### config.mk
export PLATFORM = ihp-sg13g2
export DESIGN_NAME = mem_port_arbiter
export DESIGN_NICKNAME = d
export VERILOG_FILES = /design/src/rtl/mem_arb_pkg.sv /design/src/rtl/mem_port_arbiter.sv
export SDC_FILE = /design/constraint.sdc
export NUM_CORES = 1
export LEC_CHECK = 0
export ABC_CLOCK_PERIOD_IN_PS = 2600
export BUFFER_PORTS_ARGS = -buffer_cell sg13g2_buf_2
export CAP_MARGIN = 20
export CORE_UTILIZATION = 47
export DETAILED_ROUTE_END_ITERATION = 7
export PLACE_DENSITY = 0.88
export SLEW_MARGIN = 10
export SYNTH_ARGS = -nofsm -noshare
export SYNTH_HDL_FRONTEND = slang
export SYNTH_SLANG_ARGS = --single-unit
### constraint.sdc
create_clock -name clk -period 2.6 [get_ports clk]
set_input_delay 0.26 -clock clk [delete_from_list [all_inputs] [get_ports clk]]
set_output_delay 0.26 -clock clk [all_outputs]
set_load 0.01 [all_outputs]
### src/rtl/mem_arb_pkg.sv
// Shared types for the fetch/LSU memory-port arbiter.
package mem_arb_pkg;

  typedef enum logic {
    IDLE = 1'b0,
    BUSY = 1'b1
  } arb_state_t;

  typedef enum logic {
    OWN_IF = 1'b0,
    OWN_LS = 1'b1
  } arb_owner_t;

endpackage

### src/rtl/mem_port_arbiter.sv
// Shares one fixed-latency memory port between fetch and LSU, one transaction in flight.
// Grant is combinational in IDLE (0 cycles); rvalid follows MEM_LAT cycles later; requests held while BUSY.
module mem_port_arbiter
  import mem_arb_pkg::*;
#(
  parameter int ADDR_W     = 32,
  parameter int DATA_W     = 32,
  parameter int MEM_LAT    = 2,
  parameter int STARVE_MAX = 3
) (
  input  logic                clk,
  input  logic                rst,
  input  logic                if_req,
  input  logic [ADDR_W-1:0]   if_addr,
  output logic                if_gnt,
  output logic                if_rvalid,
  output logic [DATA_W-1:0]   if_rdata,
  input  logic                ls_req,
  input  logic                ls_we,
  input  logic [ADDR_W-1:0]   ls_addr,
  input  logic [DATA_W-1:0]   ls_wdata,
  input  logic [DATA_W/8-1:0] ls_be,
  output logic                ls_gnt,
  output logic                ls_rvalid,
  output logic [DATA_W-1:0]   ls_rdata,
  output logic                mem_req,
  output logic                mem_we,
  output logic [ADDR_W-1:0]   mem_addr,
  output logic [DATA_W-1:0]   mem_wdata,
  output logic [DATA_W/8-1:0] mem_be,
  input  logic [DATA_W-1:0]   mem_rdata
);

  localparam int CW = $clog2(MEM_LAT + 1);
  localparam int SW = $clog2(STARVE_MAX + 1);

  localparam logic [CW-1:0] LAT_LOAD   = CW'(MEM_LAT);
  localparam logic [CW-1:0] CNT_ONE    = CW'(1);
  localparam logic [CW-1:0] CNT_TWO    = CW'(2);
  localparam logic [SW-1:0] STARVE_LIM = SW'(STARVE_MAX);

  arb_state_t  state_q, state_d;
  arb_owner_t  owner_q, owner_d;
  logic [CW-1:0] cnt_q, cnt_d;
  logic [SW-1:0] starve_q, starve_d;
  logic        if_rvalid_q, if_rvalid_d;
  logic        ls_rvalid_q, ls_rvalid_d;
  logic [DATA_W-1:0] if_rdata_q, ls_rdata_q;
  logic        pick_ls, pick_if;

  always_comb begin
    state_d     = state_q;
    owner_d     = owner_q;
    cnt_d       = cnt_q;
    starve_d    = starve_q;
    if_rvalid_d = 1'b0;
    ls_rvalid_d = 1'b0;
    pick_ls     = 1'b0;
    pick_if     = 1'b0;
    if_gnt      = 1'b0;
    ls_gnt      = 1'b0;
    mem_req     = 1'b0;
    mem_we      = 1'b0;
    mem_addr    = '0;
    mem_wdata   = '0;
    mem_be      = '0;

    unique case (state_q)
      IDLE: begin
        // Gating on rst keeps the combinational grant quiet while reset is held.
        if (rst) begin
          pick_ls = ls_req && !(if_req && (starve_q == STARVE_LIM));
          pick_if = if_req && !pick_ls;
        end
        if (pick_ls) begin
          ls_gnt    = 1'b1;
          mem_req   = 1'b1;
          mem_we    = ls_we;
          mem_addr  = ls_addr;
          mem_wdata = ls_wdata;
          mem_be    = ls_be;
          owner_d   = OWN_LS;
          if (!if_req) begin
            starve_d = '0;
          end else if (starve_q != STARVE_LIM) begin
            starve_d = starve_q + SW'(1);
          end
        end else if (pick_if) begin
          if_gnt   = 1'b1;
          mem_req  = 1'b1;
          mem_addr = if_addr;
          mem_be   = '1;
          owner_d  = OWN_IF;
          starve_d = '0;
        end
        if (pick_ls || pick_if) begin
          state_d = BUSY;
          cnt_d   = LAT_LOAD;
          if (MEM_LAT == 1) begin
            if_rvalid_d = pick_if;
            ls_rvalid_d = pick_ls;
          end
        end
      end
      BUSY: begin
        cnt_d = cnt_q - CNT_ONE;
        if (cnt_q == CNT_ONE) begin
          state_d = IDLE;
        end
        // Arm rvalid one cycle early so the flop lands in the cycle memory data is valid.
        if ((MEM_LAT > 1) && (cnt_q == CNT_TWO)) begin
          if_rvalid_d = (owner_q == OWN_IF);
          ls_rvalid_d = (owner_q == OWN_LS);
        end
      end
      default: state_d = IDLE;
    endcase
  end

  always_ff @(posedge clk or negedge rst) begin
    if (!rst) begin
      state_q     <= IDLE;
      owner_q     <= OWN_IF;
      cnt_q       <= '0;
      starve_q    <= '0;
      if_rvalid_q <= 1'b0;
      ls_rvalid_q <= 1'b0;
      if_rdata_q  <= '0;
      ls_rdata_q  <= '0;
    end else begin
      state_q     <= state_d;
      owner_q     <= owner_d;
      cnt_q       <= cnt_d;
      starve_q    <= starve_d;
      if_rvalid_q <= if_rvalid_d;
      ls_rvalid_q <= ls_rvalid_d;
      if (if_rvalid_q) begin
        if_rdata_q <= mem_rdata;
      end
      if (ls_rvalid_q) begin
        ls_rdata_q <= mem_rdata;
      end
    end
  end

  // Memory data is only valid in the rvalid cycle; forward it then and hold the captured copy after.
  assign if_rvalid = if_rvalid_q;
  assign ls_rvalid = ls_rvalid_q;
  assign if_rdata  = if_rvalid_q ? mem_rdata : if_rdata_q;
  assign ls_rdata  = ls_rvalid_q ? mem_rdata : ls_rdata_q;

endmodule

# --- Word level (Yosys, flattened, before mapping) ---
# Cells that the tools add are included.
# Widths: inputs -> output; s select.
totals:
  elab_cells: 65
  romBits: 0
  ramBits: 0
  mem_count: 0
  latchBits: 0
  regBits: 72
  output_inout_bits: 138
op_classes:
  reduce_logical: 9
  div_mod_pow: 0
  n_mul: 0
  bitwise_logic: 2
  n_lt_le_gt_ge: 0
  eq_ne: 6
  mux: 38
  addsub: 2
  n_shift: 0
ops:
  columns: ["operator", "n"]
  rows:
  - ["$mux 32", 7]
  - ["$mux 1", 21]
  - ["$mux 4", 3]
  - ["$mux 2", 5]
  - ["$eq 2x2->1 const B", 2]
  - ["$ne 2x2->1 const B", 2]
  - ["$pmux 2 s2", 1]
  - ["$logic_and 1x1->1", 3]
  - ["$ne 3x2->1 const B", 1]
  - ["$reduce_and 3->1", 1]
  - ["$add 2x1->2 const B", 1]
  - ["$eq 2x1->1 const B", 1]
  - ["$logic_not 1->1", 2]
  - ["$not 1->1", 2]
  - ["$pmux 1 s2", 1]
  - ["$reduce_and 2->1", 1]
  - ["$reduce_bool 2->1", 1]
  - ["$sub 2x1->2 const B", 1]
  - ["$logic_or 1x1->1", 1]

# --- Depth between registers and ports, before layout ---
# Gate-level depths: netlist of run 1.
depth:
  word_depth: 11
  ltp_mapped: 6
  mapped_depth_nobuf: 3

# --- Least setup slack after synthesis of run 1 ---
# No wires, ideal clock.
synth_timing:
  path_type: "input to output"
  startpoint: "input port if_req"
  endpoint: "output port mem_wdata[12]"
  t_arrival_ns: 0.798
  slack_ns: 1.542
  n_path_buf: 3
  required_time_ns: 2.340
  path_stages: 6
  path_cell_list: "and3_1 -> buf_1 -> nor2_2 -> buf_4 -> buf_8 -> and2_1"
synth_via:
  elab_chain_len: 7
synth_rtl:
  columns: ["item", "line_no", "text"]
  rows:
  - ["start: declaration", "mem_port_arbiter.sv:13", "input logic if_req,"]
  - ["$logic_and 1x1->1", "mem_port_arbiter.sv:72", "pick_ls = ls_req && !(if_req && (starve_q == STARVE_LIM));"]
  - ["$logic_not 1->1", "mem_port_arbiter.sv:72", null]
  - ["$logic_and 1x1->1", "mem_port_arbiter.sv:72", null]
  - ["$mux 1", "mem_port_arbiter.sv:71", "if (rst) begin"]
  - ["$mux 1", "mem_port_arbiter.sv:68", "unique case (state_q)"]
  - ["$mux 32", "mem_port_arbiter.sv:75", "if (pick_ls) begin"]
  - ["$mux 32", "mem_port_arbiter.sv:68", null]
  - ["end: declaration", "mem_port_arbiter.sv:29", "output logic [DATA_W-1:0] mem_wdata,"]
# No other way between the ends. The select of a mux whose other input is x is not followed.

# --- Worst setup path in the final report of run 1 ---
layout_timing:
  startpoint: "register state_q"
  endpoint: "output port mem_addr[28]"
layout_via:
  elab_chain_len: 1
layout_rtl:
  columns: ["item", "line_no", "text"]
  rows:
  - ["start: declaration", "mem_port_arbiter.sv:42", "arb_state_t state_q, state_d;"]
  - ["start signal: assignment", "mem_port_arbiter.sv:131", "state_q <= state_d;"]
  - ["$mux 32", "mem_port_arbiter.sv:68", null]
  - ["end: declaration", "mem_port_arbiter.sv:28", "output logic [ADDR_W-1:0] mem_addr,"]
# No other way between the ends.

==> impl_metrics.tcl, run 1 <==
set metrics [dict create \
    ys_seq_elements 72 \
    timing.final.crit_share_pct 73.22 \
    max_slew_margin_pct 89.56 \
    failed_checks "max-fanout violations" \
    timing.max_cap.violations 0 \
    criticalPathCategory "register to output port" \
    route.vias.total 3392 \
    pin_count_of_the_biggest_net_entering_global_routing 17 \
    path_cells "nand3b_1 > buf_1 > buf_1 > buf_1 > nor3_1 > a21o_1 > buf_2" \
    maxClockFrequency_mhz 525.3 \
    clockRootBuffer "sg13g2_buf_4" \
    largest_stage_delay_on_the_critical_path_ns 0.28 \
    crit-reg2reg-launch "ls_rvalid$_DFF_PN0_" \
    flow.area_growth_from_synthesis_pct 46.26 \
    layout_common_cells "274 x sg13g2_buf_2, 72 x sg13g2_dfrbpq_1, 64 x sg13g2_mux2_1" \
    post_cts_sizing 0 \
    worst_hold_path.num_cells 2 \
    power.static_leakage_nw 316.8 \
    grt_setup_unrepaired "false" \
    timing.hold.ws_ns 0.1465 \
    start_util_pct 48.60 \
    yosys_warnings 1 \
    timing.final.hold_violations 0 \
    cts_hold_repair.buffers 0 \
    nets 769 \
    drc_viols 0 \
    timing.final.crit_period_ns 1.904 \
    floorplan.die_area_sq_mm 0.02309 \
    worst_setup_hold_path_clk_slew_ns 0.03 \
    drt_iter0_drc 146 \
    finish.cell_count_without_fillers 638 \
    firstDrtPassIters 4 \
    design.portCount 275 \
    synthesis.nets 462 \
    timing.final.setup_violations 0 \
    clk-insertion-delay-late_ns 0.33 \
    r2r_cells 3 \
    slack_of_the_worst_reg_to_reg_path_ns 1.46 \
    pwr_density_cell_mw_per_mm2 520.1 \
    drv_fanout 1 \
    clkSinkCount 72 \
    setup.worst_path.end_class "output port" \
    synth.avg_cell_area_sq_um 19.78 \
    layout-drive-gt1-share_pct 45.77 \
    dp.cells 613 \
    num_tap_cells 0 \
    grt_antenna_before_repair 0 \
    maximum_vdd_drop_uv 8681 \
    layout_commonest_cell "sg13g2_buf_2" \
    total_neg_setup_slack_ns 0 \
    rr_endpoint "ls_rdata_q[13]$_DFF_PN0_" \
    worstHoldStart "mem_rdata[12]" \
    ys_seq_area_share_pct 54.87 \
    min_path_type "primary input to register" \
    placement.io_buffers 274 \
    crit_buf_inv 4 \
    synth.lib_cells_used.distinct 19 \
    global_route.overflow_total 0 \
    fp-row-count 30 \
    grt_util_all_layers_pct 11.47 \
    ant_nets 0 \
    insertedDiodeCount 0 \
    cts_made_buffers 17 \
    worst-path-stages 7 \
    outcome "finished, violations left" \
    worst_hold_path.endpoint "ls_rdata_q[12]$_DFF_PN0_" \
    timing.critical_path.arrival_ns 1.64 \
    worst_ep_required_time_ns 2.34 \
    first_global_vias 3704 \
    wl_per_cell_um 31.26 \
    floorplan.die.height_um 152.0 \
    die_w_um 152.0 \
    skew_ns 0.005294 \
    setup.worst_path.start "state_q$_DFF_PN0_" \
    clockBufferDepth 2 \
    tightest_slew_ns 0.2619 \
    primary_flip_flop_cell_chosen_by_synthesis_mapping "sg13g2_dfrbpq_1" \
    critical_path.most_common_cell "sg13g2_buf_1" \
    post-cts-setup-buffers 0 \
    critical_path.top_delay_family "buffers and inverters" \
    routabilityCongestion 0.7507 \
    fill_cells 589 \
    dpl.hpwl_um 17310 \
    routedLengthmetal2_um 8742 \
    placeableCoreArea_sq_mm 0.01323 \
    metal3RoutedLength_um 10700 \
    routed-wl-metal4_um 507 \
    synth.cell_area_sq_mm 0.006428 \
    synth_cells 325 \
    dr.max_layer_used "Metal4" \
    worst_setup_path_start_kind "register" \
    cts-htree-levels 4 \
    viasPerCell 5.317 \
    crit_fanout 8 \
    cts_tree "done" \
    drv_slew 0 \
    postRouteWirelength_um 19950 \
    grt_pass1_wl_um 28980 \
    crit_path_top_delay_cell "sg13g2_nand3b_1" \
]
sequential cells by signal, summed over array words and instances (netlist names):
register	flops
if_rdata_q	32
ls_rdata_q	32
cnt_q	2
starve_q	2
if_rvalid	1
ls_rvalid	1
owner_q	1
state_q	1
area by class of cell:
class | count | area (sq um) | share of cell area (%)
sequential | 72 | 3527 | 37.51
timing repair buffer | 312 | 2762 | 29.37
multi-input combinational | 195 | 2493 | 26.51
clock buffer | 17 | 391.9 | 4.168
inverter | 34 | 185.1 | 1.968
clock inverter | 8 | 43.55 | 0.4631
worst max path at each step:
| stage | to | slack, ns |
|---|---|---|
| floorplan | mem_wdata[12] | 1.54 |
| global placement | mem_addr[0] | 0.95 |
| detailed placement | mem_addr[7] | 0.89 |
| CTS | mem_addr[7] | 0.71 |
| global route | mem_addr[28] | 0.54 |
| finish | mem_addr[28] | 0.70 |
report_power, final:
group / switching, W / internal, W
Clock: 0.000294 / 0.000472
Sequential: 0.000132 / 0.00227
Combinational: 0.000811 / 0.000913
Total: 0.00124 / 0.00365
cells in the mapped netlist, drive strengths merged (3+ instances only):
library cell / n / area [sq um]
nor2: 4 / 32.66
mux2: 64 / 1161
buf: 24 / 223.2
and2: 35 / 317.5
inv: 34 / 185.1
nor2b: 5 / 45.36
o21ai: 4 / 36.29
a21o: 39 / 495.3
nand2: 3 / 21.77
dfrbpq: 72 / 3527
a21oi: 3 / 27.22
nor3: 33 / 299.4
per-stage QoR:
step | worst slack [ns] | cell area, sq um | utilization (%) | power, W
final | 0.6964 | 9402 | 71.08 | 0.004890
after global routing | 0.5410 | 9402 | 71.08 | 0.005128
after CTS | 0.7098 | 9402 | 71.08 | 0.004925
after detailed placement | 0.8930 | 8967 | 67.79 | 0.004145
after global placement | 0.9454 | 8967 | 67.79 | 0.004085
after floorplan | 1.542 | 6428 | - | 0.003287
logic make-up (layout without fill, tap and decap cells):
logic type / Yosys count / count (layout) / share of synthesized area (%)
flops: 72 / 72 / 54.87
simple gates: 85 / 85 / 12.02
buf+inv: 58 / 371 / 6.351
mux: 64 / 64 / 18.06
compound gates: 46 / 46 / 8.693
layer usage:
metal | track usage (%) | vias to the layer above
Metal1 | - | 1765
Metal2 | 25.04 | 1540
Metal3 | 21.10 | 87
Metal4 | 0.1178 | 0
Metal5 | 0 | -
No activity file was read; power rests on OpenSTA's default activity.
==> inputs of run 2 (changes only) <==
--- a/config.mk
+++ b/config.mk
@@ -5,12 +5,12 @@
 export SDC_FILE = /design/constraint.sdc
 export NUM_CORES = 1
 export LEC_CHECK = 0
-export ABC_CLOCK_PERIOD_IN_PS = 2600
+export ABC_CLOCK_PERIOD_IN_PS = 2000
 export BUFFER_PORTS_ARGS = -buffer_cell sg13g2_buf_2
 export CAP_MARGIN = 20
-export CORE_UTILIZATION = 47
+export CORE_UTILIZATION = 43
 export DETAILED_ROUTE_END_ITERATION = 7
-export PLACE_DENSITY = 0.88
+export PLACE_DENSITY = 0.81
 export SLEW_MARGIN = 10
 export SYNTH_ARGS = -nofsm -noshare
 export SYNTH_HDL_FRONTEND = slang
==> constraint.sdc (replaced) <==
create_clock -name clk -period 2 [get_ports clk]
set_input_delay 0.2 -clock clk [delete_from_list [all_inputs] [get_ports clk]]
set_output_delay 0.2 -clock clk [all_outputs]
set_load 0.01 [all_outputs]
==> impl_metrics.tcl, run 2 (synthesized netlist as in run 1, its figures left out) <==
set metrics [dict create \
    grt_util_all_layers_pct 10.09 \
    outcome "finished, violations left" \
    share_clk_of_total_power_pct 15.7 \
    p_sw_share_pct 25.12 \
    power.static_leakage_nw 380.1 \
    max_slew_margin_pct 90.01 \
    floorplan.die.height_um 157.3 \
    num_tap_cells 0 \
    power_switching_w 0.001594 \
    viasPerCell 5.257 \
    worst_hold_path.num_cells 2 \
    p_comb_share_pct 35.4 \
    crit_fanout 8 \
    timing.final.crit_period_ns 1.791 \
    post_cts_sizing 0 \
    worst_hold_path.endpoint "ls_rdata_q[13]$_DFF_PN0_" \
    postRouteWirelength_um 19200 \
    timing.max_cap.violations 0 \
    worst_setup_hold_path_clk_slew_ns 0.03 \
    slack_of_the_worst_reg_to_reg_path_ns 0.91 \
    drv_fanout 1 \
    layout_common_cells "274 x sg13g2_buf_2, 72 x sg13g2_dfrbpq_1, 64 x sg13g2_mux2_1" \
    rr_endpoint "ls_rdata_q[22]$_DFF_PN0_" \
    dpl.hpwl_um 16560 \
    seqPwrFrac_pct 48.9 \
    tightest_slew_ns 0.2504 \
    routabilityCongestion 0.6936 \
    reg.largest.list "if_rdata_q x32, ls_rdata_q x32" \
    skew_ns 0.003016 \
    failed_checks "max-fanout violations" \
    die_w_um 157.3 \
    flow.area_growth_from_synthesis_pct 46.71 \
    post-cts-setup-buffers 0 \
    timing.final.hold_violations 0 \
    clk-insertion-delay-late_ns 0.33 \
    maximum_vdd_drop_uv 5383 \
    cts-htree-levels 4 \
    pin_count_of_the_biggest_net_entering_global_routing 17 \
    route.vias.total 3375 \
    cts_made_buffers 17 \
    ant_nets 0 \
    start_util_pct 45.00 \
    total_neg_setup_slack_ns 0 \
    pwr_density_cell_mw_per_mm2 672.9 \
    floorplan.die_area_sq_mm 0.02473 \
    drt_iter0_drc 189 \
    setup.worst_path.start "starve_q[0]$_DFFE_PN0P_" \
    first_global_vias 3718 \
    worst_ep_required_time_ns 1.80 \
    min_path_type "primary input to register" \
    nets 773 \
    clockRootBuffer "sg13g2_buf_4" \
    cts_tree "done" \
    grt_pass1_wl_um 27370 \
    place_ws_ns 0.5170 \
    worstHoldStart "mem_rdata[13]" \
    r2r_cells 3 \
    firstDrtPassIters 4 \
    insertedDiodeCount 0 \
    grt_antenna_before_repair 0 \
    path_cells "and3_1 > buf_1 > buf_1 > buf_1 > nor3_1 > a21o_1 > buf_2" \
    critical_path.most_common_cell "sg13g2_buf_1" \
    layout-drive-gt1-share_pct 45.48 \
    crit-reg2reg-launch "ls_rvalid$_DFF_PN0_" \
    timing.final.setup_violations 0 \
    design.portCount 275 \
    timing.critical_path.arrival_ns 1.59 \
    grt_setup_unrepaired "false" \
    placeableCoreArea_sq_mm 0.01429 \
    cts_hold_repair.buffers 0 \
    largest_stage_delay_on_the_critical_path_ns 0.22 \
    clockBufferDepth 2 \
    layout_setup_ws_ns 0.2091 \
    placement.io_buffers 274 \
    wl_per_cell_um 29.90 \
    setup.worst_path.end_class "output port" \
    clkSinkCount 72 \
    drc_viols 0 \
    layout_commonest_cell "sg13g2_buf_2" \
    maxClockFrequency_mhz 558.4 \
    criticalPathCategory "register to output port" \
    timing.final.crit_share_pct 89.55 \
    worst_setup_path_start_kind "register" \
    crit_path_top_delay_cell "sg13g2_dfrbpq_1" \
    global_route.overflow_total 0 \
    drv_slew 0 \
    fp-row-count 31 \
    cellInternalPower_w 0.004752 \
]
==> run 2: cell types whose count changed in the layout (fill, tap and decap cells not counted) <==
cell	delta
sg13g2_buf_1	+4
==> run 2: metal layers <==
layer   part of all wire [%]  track usage, %  vias up  wire length (um)
Metal1                     -               -     1774                 -
Metal2                    47           22.24     1540              9044
Metal3                    51           18.39       61              9840
Metal4                   1.6         0.07348        0               310
Metal5                     0               0        -                 0
==> run 2: how the worst max path moves through the flow <==
stage                         to  slack, ns  cells after the start
finish               mem_addr[3]       0.21                      7
global route         mem_addr[3]       0.06                      7
CTS                  mem_addr[3]       0.20                      7
detailed placement   mem_addr[3]       0.52                      8
global placement     mem_addr[6]       0.55                      8
floorplan           mem_addr[10]       1.04                      5
==> run 2: power groups by stage <==
stage          combinational, W  clock, W  sequential, W
6_report                0.00225  0.000998        0.00310
5_1_grt                 0.00243   0.00108        0.00314
4_1_cts                 0.00228   0.00102        0.00311
3_5_place_dp            0.00225         0        0.00314
3_3_place_gp            0.00222         0        0.00310
2_1_floorplan           0.00121         0        0.00306
==> run 2: final cells by class <==
class	instances	area [sq um]
Sequential cell	72	3527
Inverter	34	185.1
Multi-Input combinational cell	195	2493
Clock inverter	8	43.55
Timing Repair Buffer	316	2791
Clock buffer	17	391.9
Fill cell	693	4855
==> run 2: worst max-delay path, delay by kind of cell, from the launching register on <==
kind / cells / cell delay, ns
simple gates: 2 / 0.27
compound gates: 1 / 0.12
buf+inv: 4 / 0.64
flops: 1 / 0.22
==> run 2: stage by stage <==
stage / utilization (%) / hold WS (ns) / cells / total power (W) / instance area (sq um)
floorplan: - / 0.2365 / 325 / 0.004273 / 6428
global placement: 62.97 / 0.2565 / 617 / 0.005324 / 8996
detailed placement: 62.97 / 0.2604 / 617 / 0.005382 / 8996
CTS: 66.01 / 0.07031 / 642 / 0.006401 / 9431
global route: 66.01 / 0.06281 / 642 / 0.006653 / 9431
finish: 66.01 / 0.08733 / 642 / 0.006347 / 9431
==> inputs of run 3 (changes only) <==
--- a/config.mk
+++ b/config.mk
@@ -10,6 +10,7 @@
 export CAP_MARGIN = 20
 export CORE_UTILIZATION = 43
 export DETAILED_ROUTE_END_ITERATION = 7
+export HOLD_SLACK_MARGIN = 0.12
 export PLACE_DENSITY = 0.81
 export SLEW_MARGIN = 10
 export SYNTH_ARGS = -nofsm -noshare
==> impl_metrics.tcl, run 3 (synthesized netlist as in run 1, its figures left out) <==
set metrics [dict create \
    post_cts_sizing 0 \
    cts_hold_repair.buffers 34 \
    timing.critical_path.arrival_ns 1.70 \
    clk-insertion-delay-late_ns 0.33 \
    timing.max_cap.violations 0 \
    timing.final.crit_period_ns 1.903 \
    fin_util_pct 69.90 \
    grt_setup_unrepaired "false" \
    layout-drive-gt1-share_pct 43.20 \
    skew_ns 0.003915 \
    metal3RoutedLength_um 10150 \
    layout_common_cells "274 x sg13g2_buf_2, 72 x sg13g2_dfrbpq_1, 64 x sg13g2_mux2_1" \
    maximum_vdd_drop_uv 8624 \
    grt_antenna_before_repair 0 \
    worst_setup_hold_path_clk_slew_ns 0.03 \
    totalPowerFinal_w 0.006419 \
    first_global_vias 3905 \
    outcome "finished, violations left" \
    worst_hold_path.num_cells 4 \
    drv_slew 0 \
    flow.area_growth_from_synthesis_pct 55.35 \
    clockBufferDepth 2 \
    wl_per_cell_um 30.13 \
    postRouteWirelength_um 20370 \
    power.static_leakage_nw 361.3 \
    post-cts-setup-buffers 0 \
    global_route.overflow_total 0 \
    tightest_slew_ns 0.2482 \
    routabilityCongestion 0.6936 \
    placement.io_buffers 274 \
    pin_count_of_the_biggest_net_entering_global_routing 17 \
    largest_stage_delay_on_the_critical_path_ns 0.37 \
    timing.final.hold_violations 0 \
    ant_nets 0 \
    pwr_density_cell_mw_per_mm2 642.8 \
    fp-row-count 31 \
    min_path_type "primary input to register" \
    path_cells "dlygate4sd3_1 > buf_2 > and3_1 > buf_1 > buf_1 > buf_1 > nor3_1 > a21o_1 > buf_2" \
    floorplan.die_area_sq_mm 0.02473 \
    route.vias.total 3589 \
    drv_fanout 1 \
    failed_checks "max-fanout violations" \
    start_util_pct 45.00 \
    maxClockFrequency_mhz 525.5 \
    worst_ep_required_time_ns 1.80 \
    dpl.hpwl_um 16560 \
    reg.largest.list "if_rdata_q x32, ls_rdata_q x32" \
    criticalPathCategory "primary input to output port" \
    drt_iter0_drc 155 \
    viasPerCell 5.309 \
    die_w_um 157.3 \
    crit_path_top_delay_cell "sg13g2_dlygate4sd3_1" \
    total_neg_setup_slack_ns 0 \
    routedLengthmetal2_um 9719 \
    grt_pass1_wl_um 29170 \
    nets 807 \
    max_slew_margin_pct 90.10 \
    timing.hold.ws_ns 0.1501 \
    clockRootBuffer "sg13g2_buf_4" \
    design.portCount 275 \
    cts_tree "done" \
    cts-htree-levels 4 \
    fill_cells 635 \
    timing.final.crit_share_pct 95.15 \
    timing.final.setup_violations 0 \
    crit_fanout 8 \
    grt_util_all_layers_pct 10.79 \
    critical_path.most_common_cell "sg13g2_buf_1" \
    layout_commonest_cell "sg13g2_buf_2" \
    worst_setup_path_start_kind "primary input" \
    placeableCoreArea_sq_mm 0.01429 \
    floorplan.die.height_um 157.3 \
    drc_viols 0 \
    routed-wl-metal4_um 503 \
    post-route-cell-area_sq_mm 0.009986 \
    insertedDiodeCount 0 \
    firstDrtPassIters 4 \
    cts_made_buffers 17 \
    r2r_cells 3 \
    num_tap_cells 0 \
    setup.worst_path.end_class "output port" \
    place_area_sq_mm 0.008996 \
    clkSinkCount 72 \
]
run 3: cell types whose count changed in the layout (fill, tap and decap cells not counted), sizes merged:
cell and delta:
dlygate4sd3 +34
run 3: report_power, final:
group	internal, W	switching (W)	total [W]
Combinational	0.00123	0.00108	0.00231
Sequential	0.00295	0.000162	0.00311
Clock	0.000614	0.000387	0.00100
run 3: per-layer routing:
metal | track usage (%) | vias up | share of wire [%]
Metal5 | 0 | - | 0
Metal2 | 24.21 | 1672 | 48
Metal3 | 18.99 | 73 | 50
Metal4 | 0.4960 | 0 | 2.5
Metal1 | - | 1844 | -
run 3: area by class of cell:
type	instances	area [sq um]	share of cell area [%]
Timing Repair Buffer	350	3346	33.50
Multi-Input combinational cell	195	2493	24.96
Clock inverter	8	43.55	0.4360
Sequential cell	72	3527	35.32
Inverter	34	185.1	1.853
Clock buffer	17	391.9	3.924
run 3: path summary, 6_finish.rpt:
check | startpoint | slack [ns] | to
setup reg to reg | ls_rvalid$_DFF_PN0_ | 0.89 | ls_rdata_q[22]$_DFF_PN0_
min in group asynchronous | rst | 0.30 | starve_q[0]$_DFFE_PN0P_
hold / removal | ls_req | 0.15 | starve_q[0]$_DFFE_PN0P_
hold reg to reg | owner_q$_DFFE_PN0P_ | 0.26 | if_rvalid$_DFF_PN0_
max in group asynchronous | rst | 0.97 | ls_rdata_q[1]$_DFF_PN0_
setup / recovery | if_req | 0.1 | mem_addr[3]
run 3: metrics by stage:
stage	std cells	setup WS, ns
global route	676	0.007402
CTS	676	0.1152
finish	676	0.09697
detailed placement	617	0.5170
floorplan	325	1.040
global placement	617	0.5452
run 3: critical path: cells and delay by family:
family          cells  cell delay [ns]
buf+inv             6             1.14
compound gates      1             0.12
simple gates        2             0.25
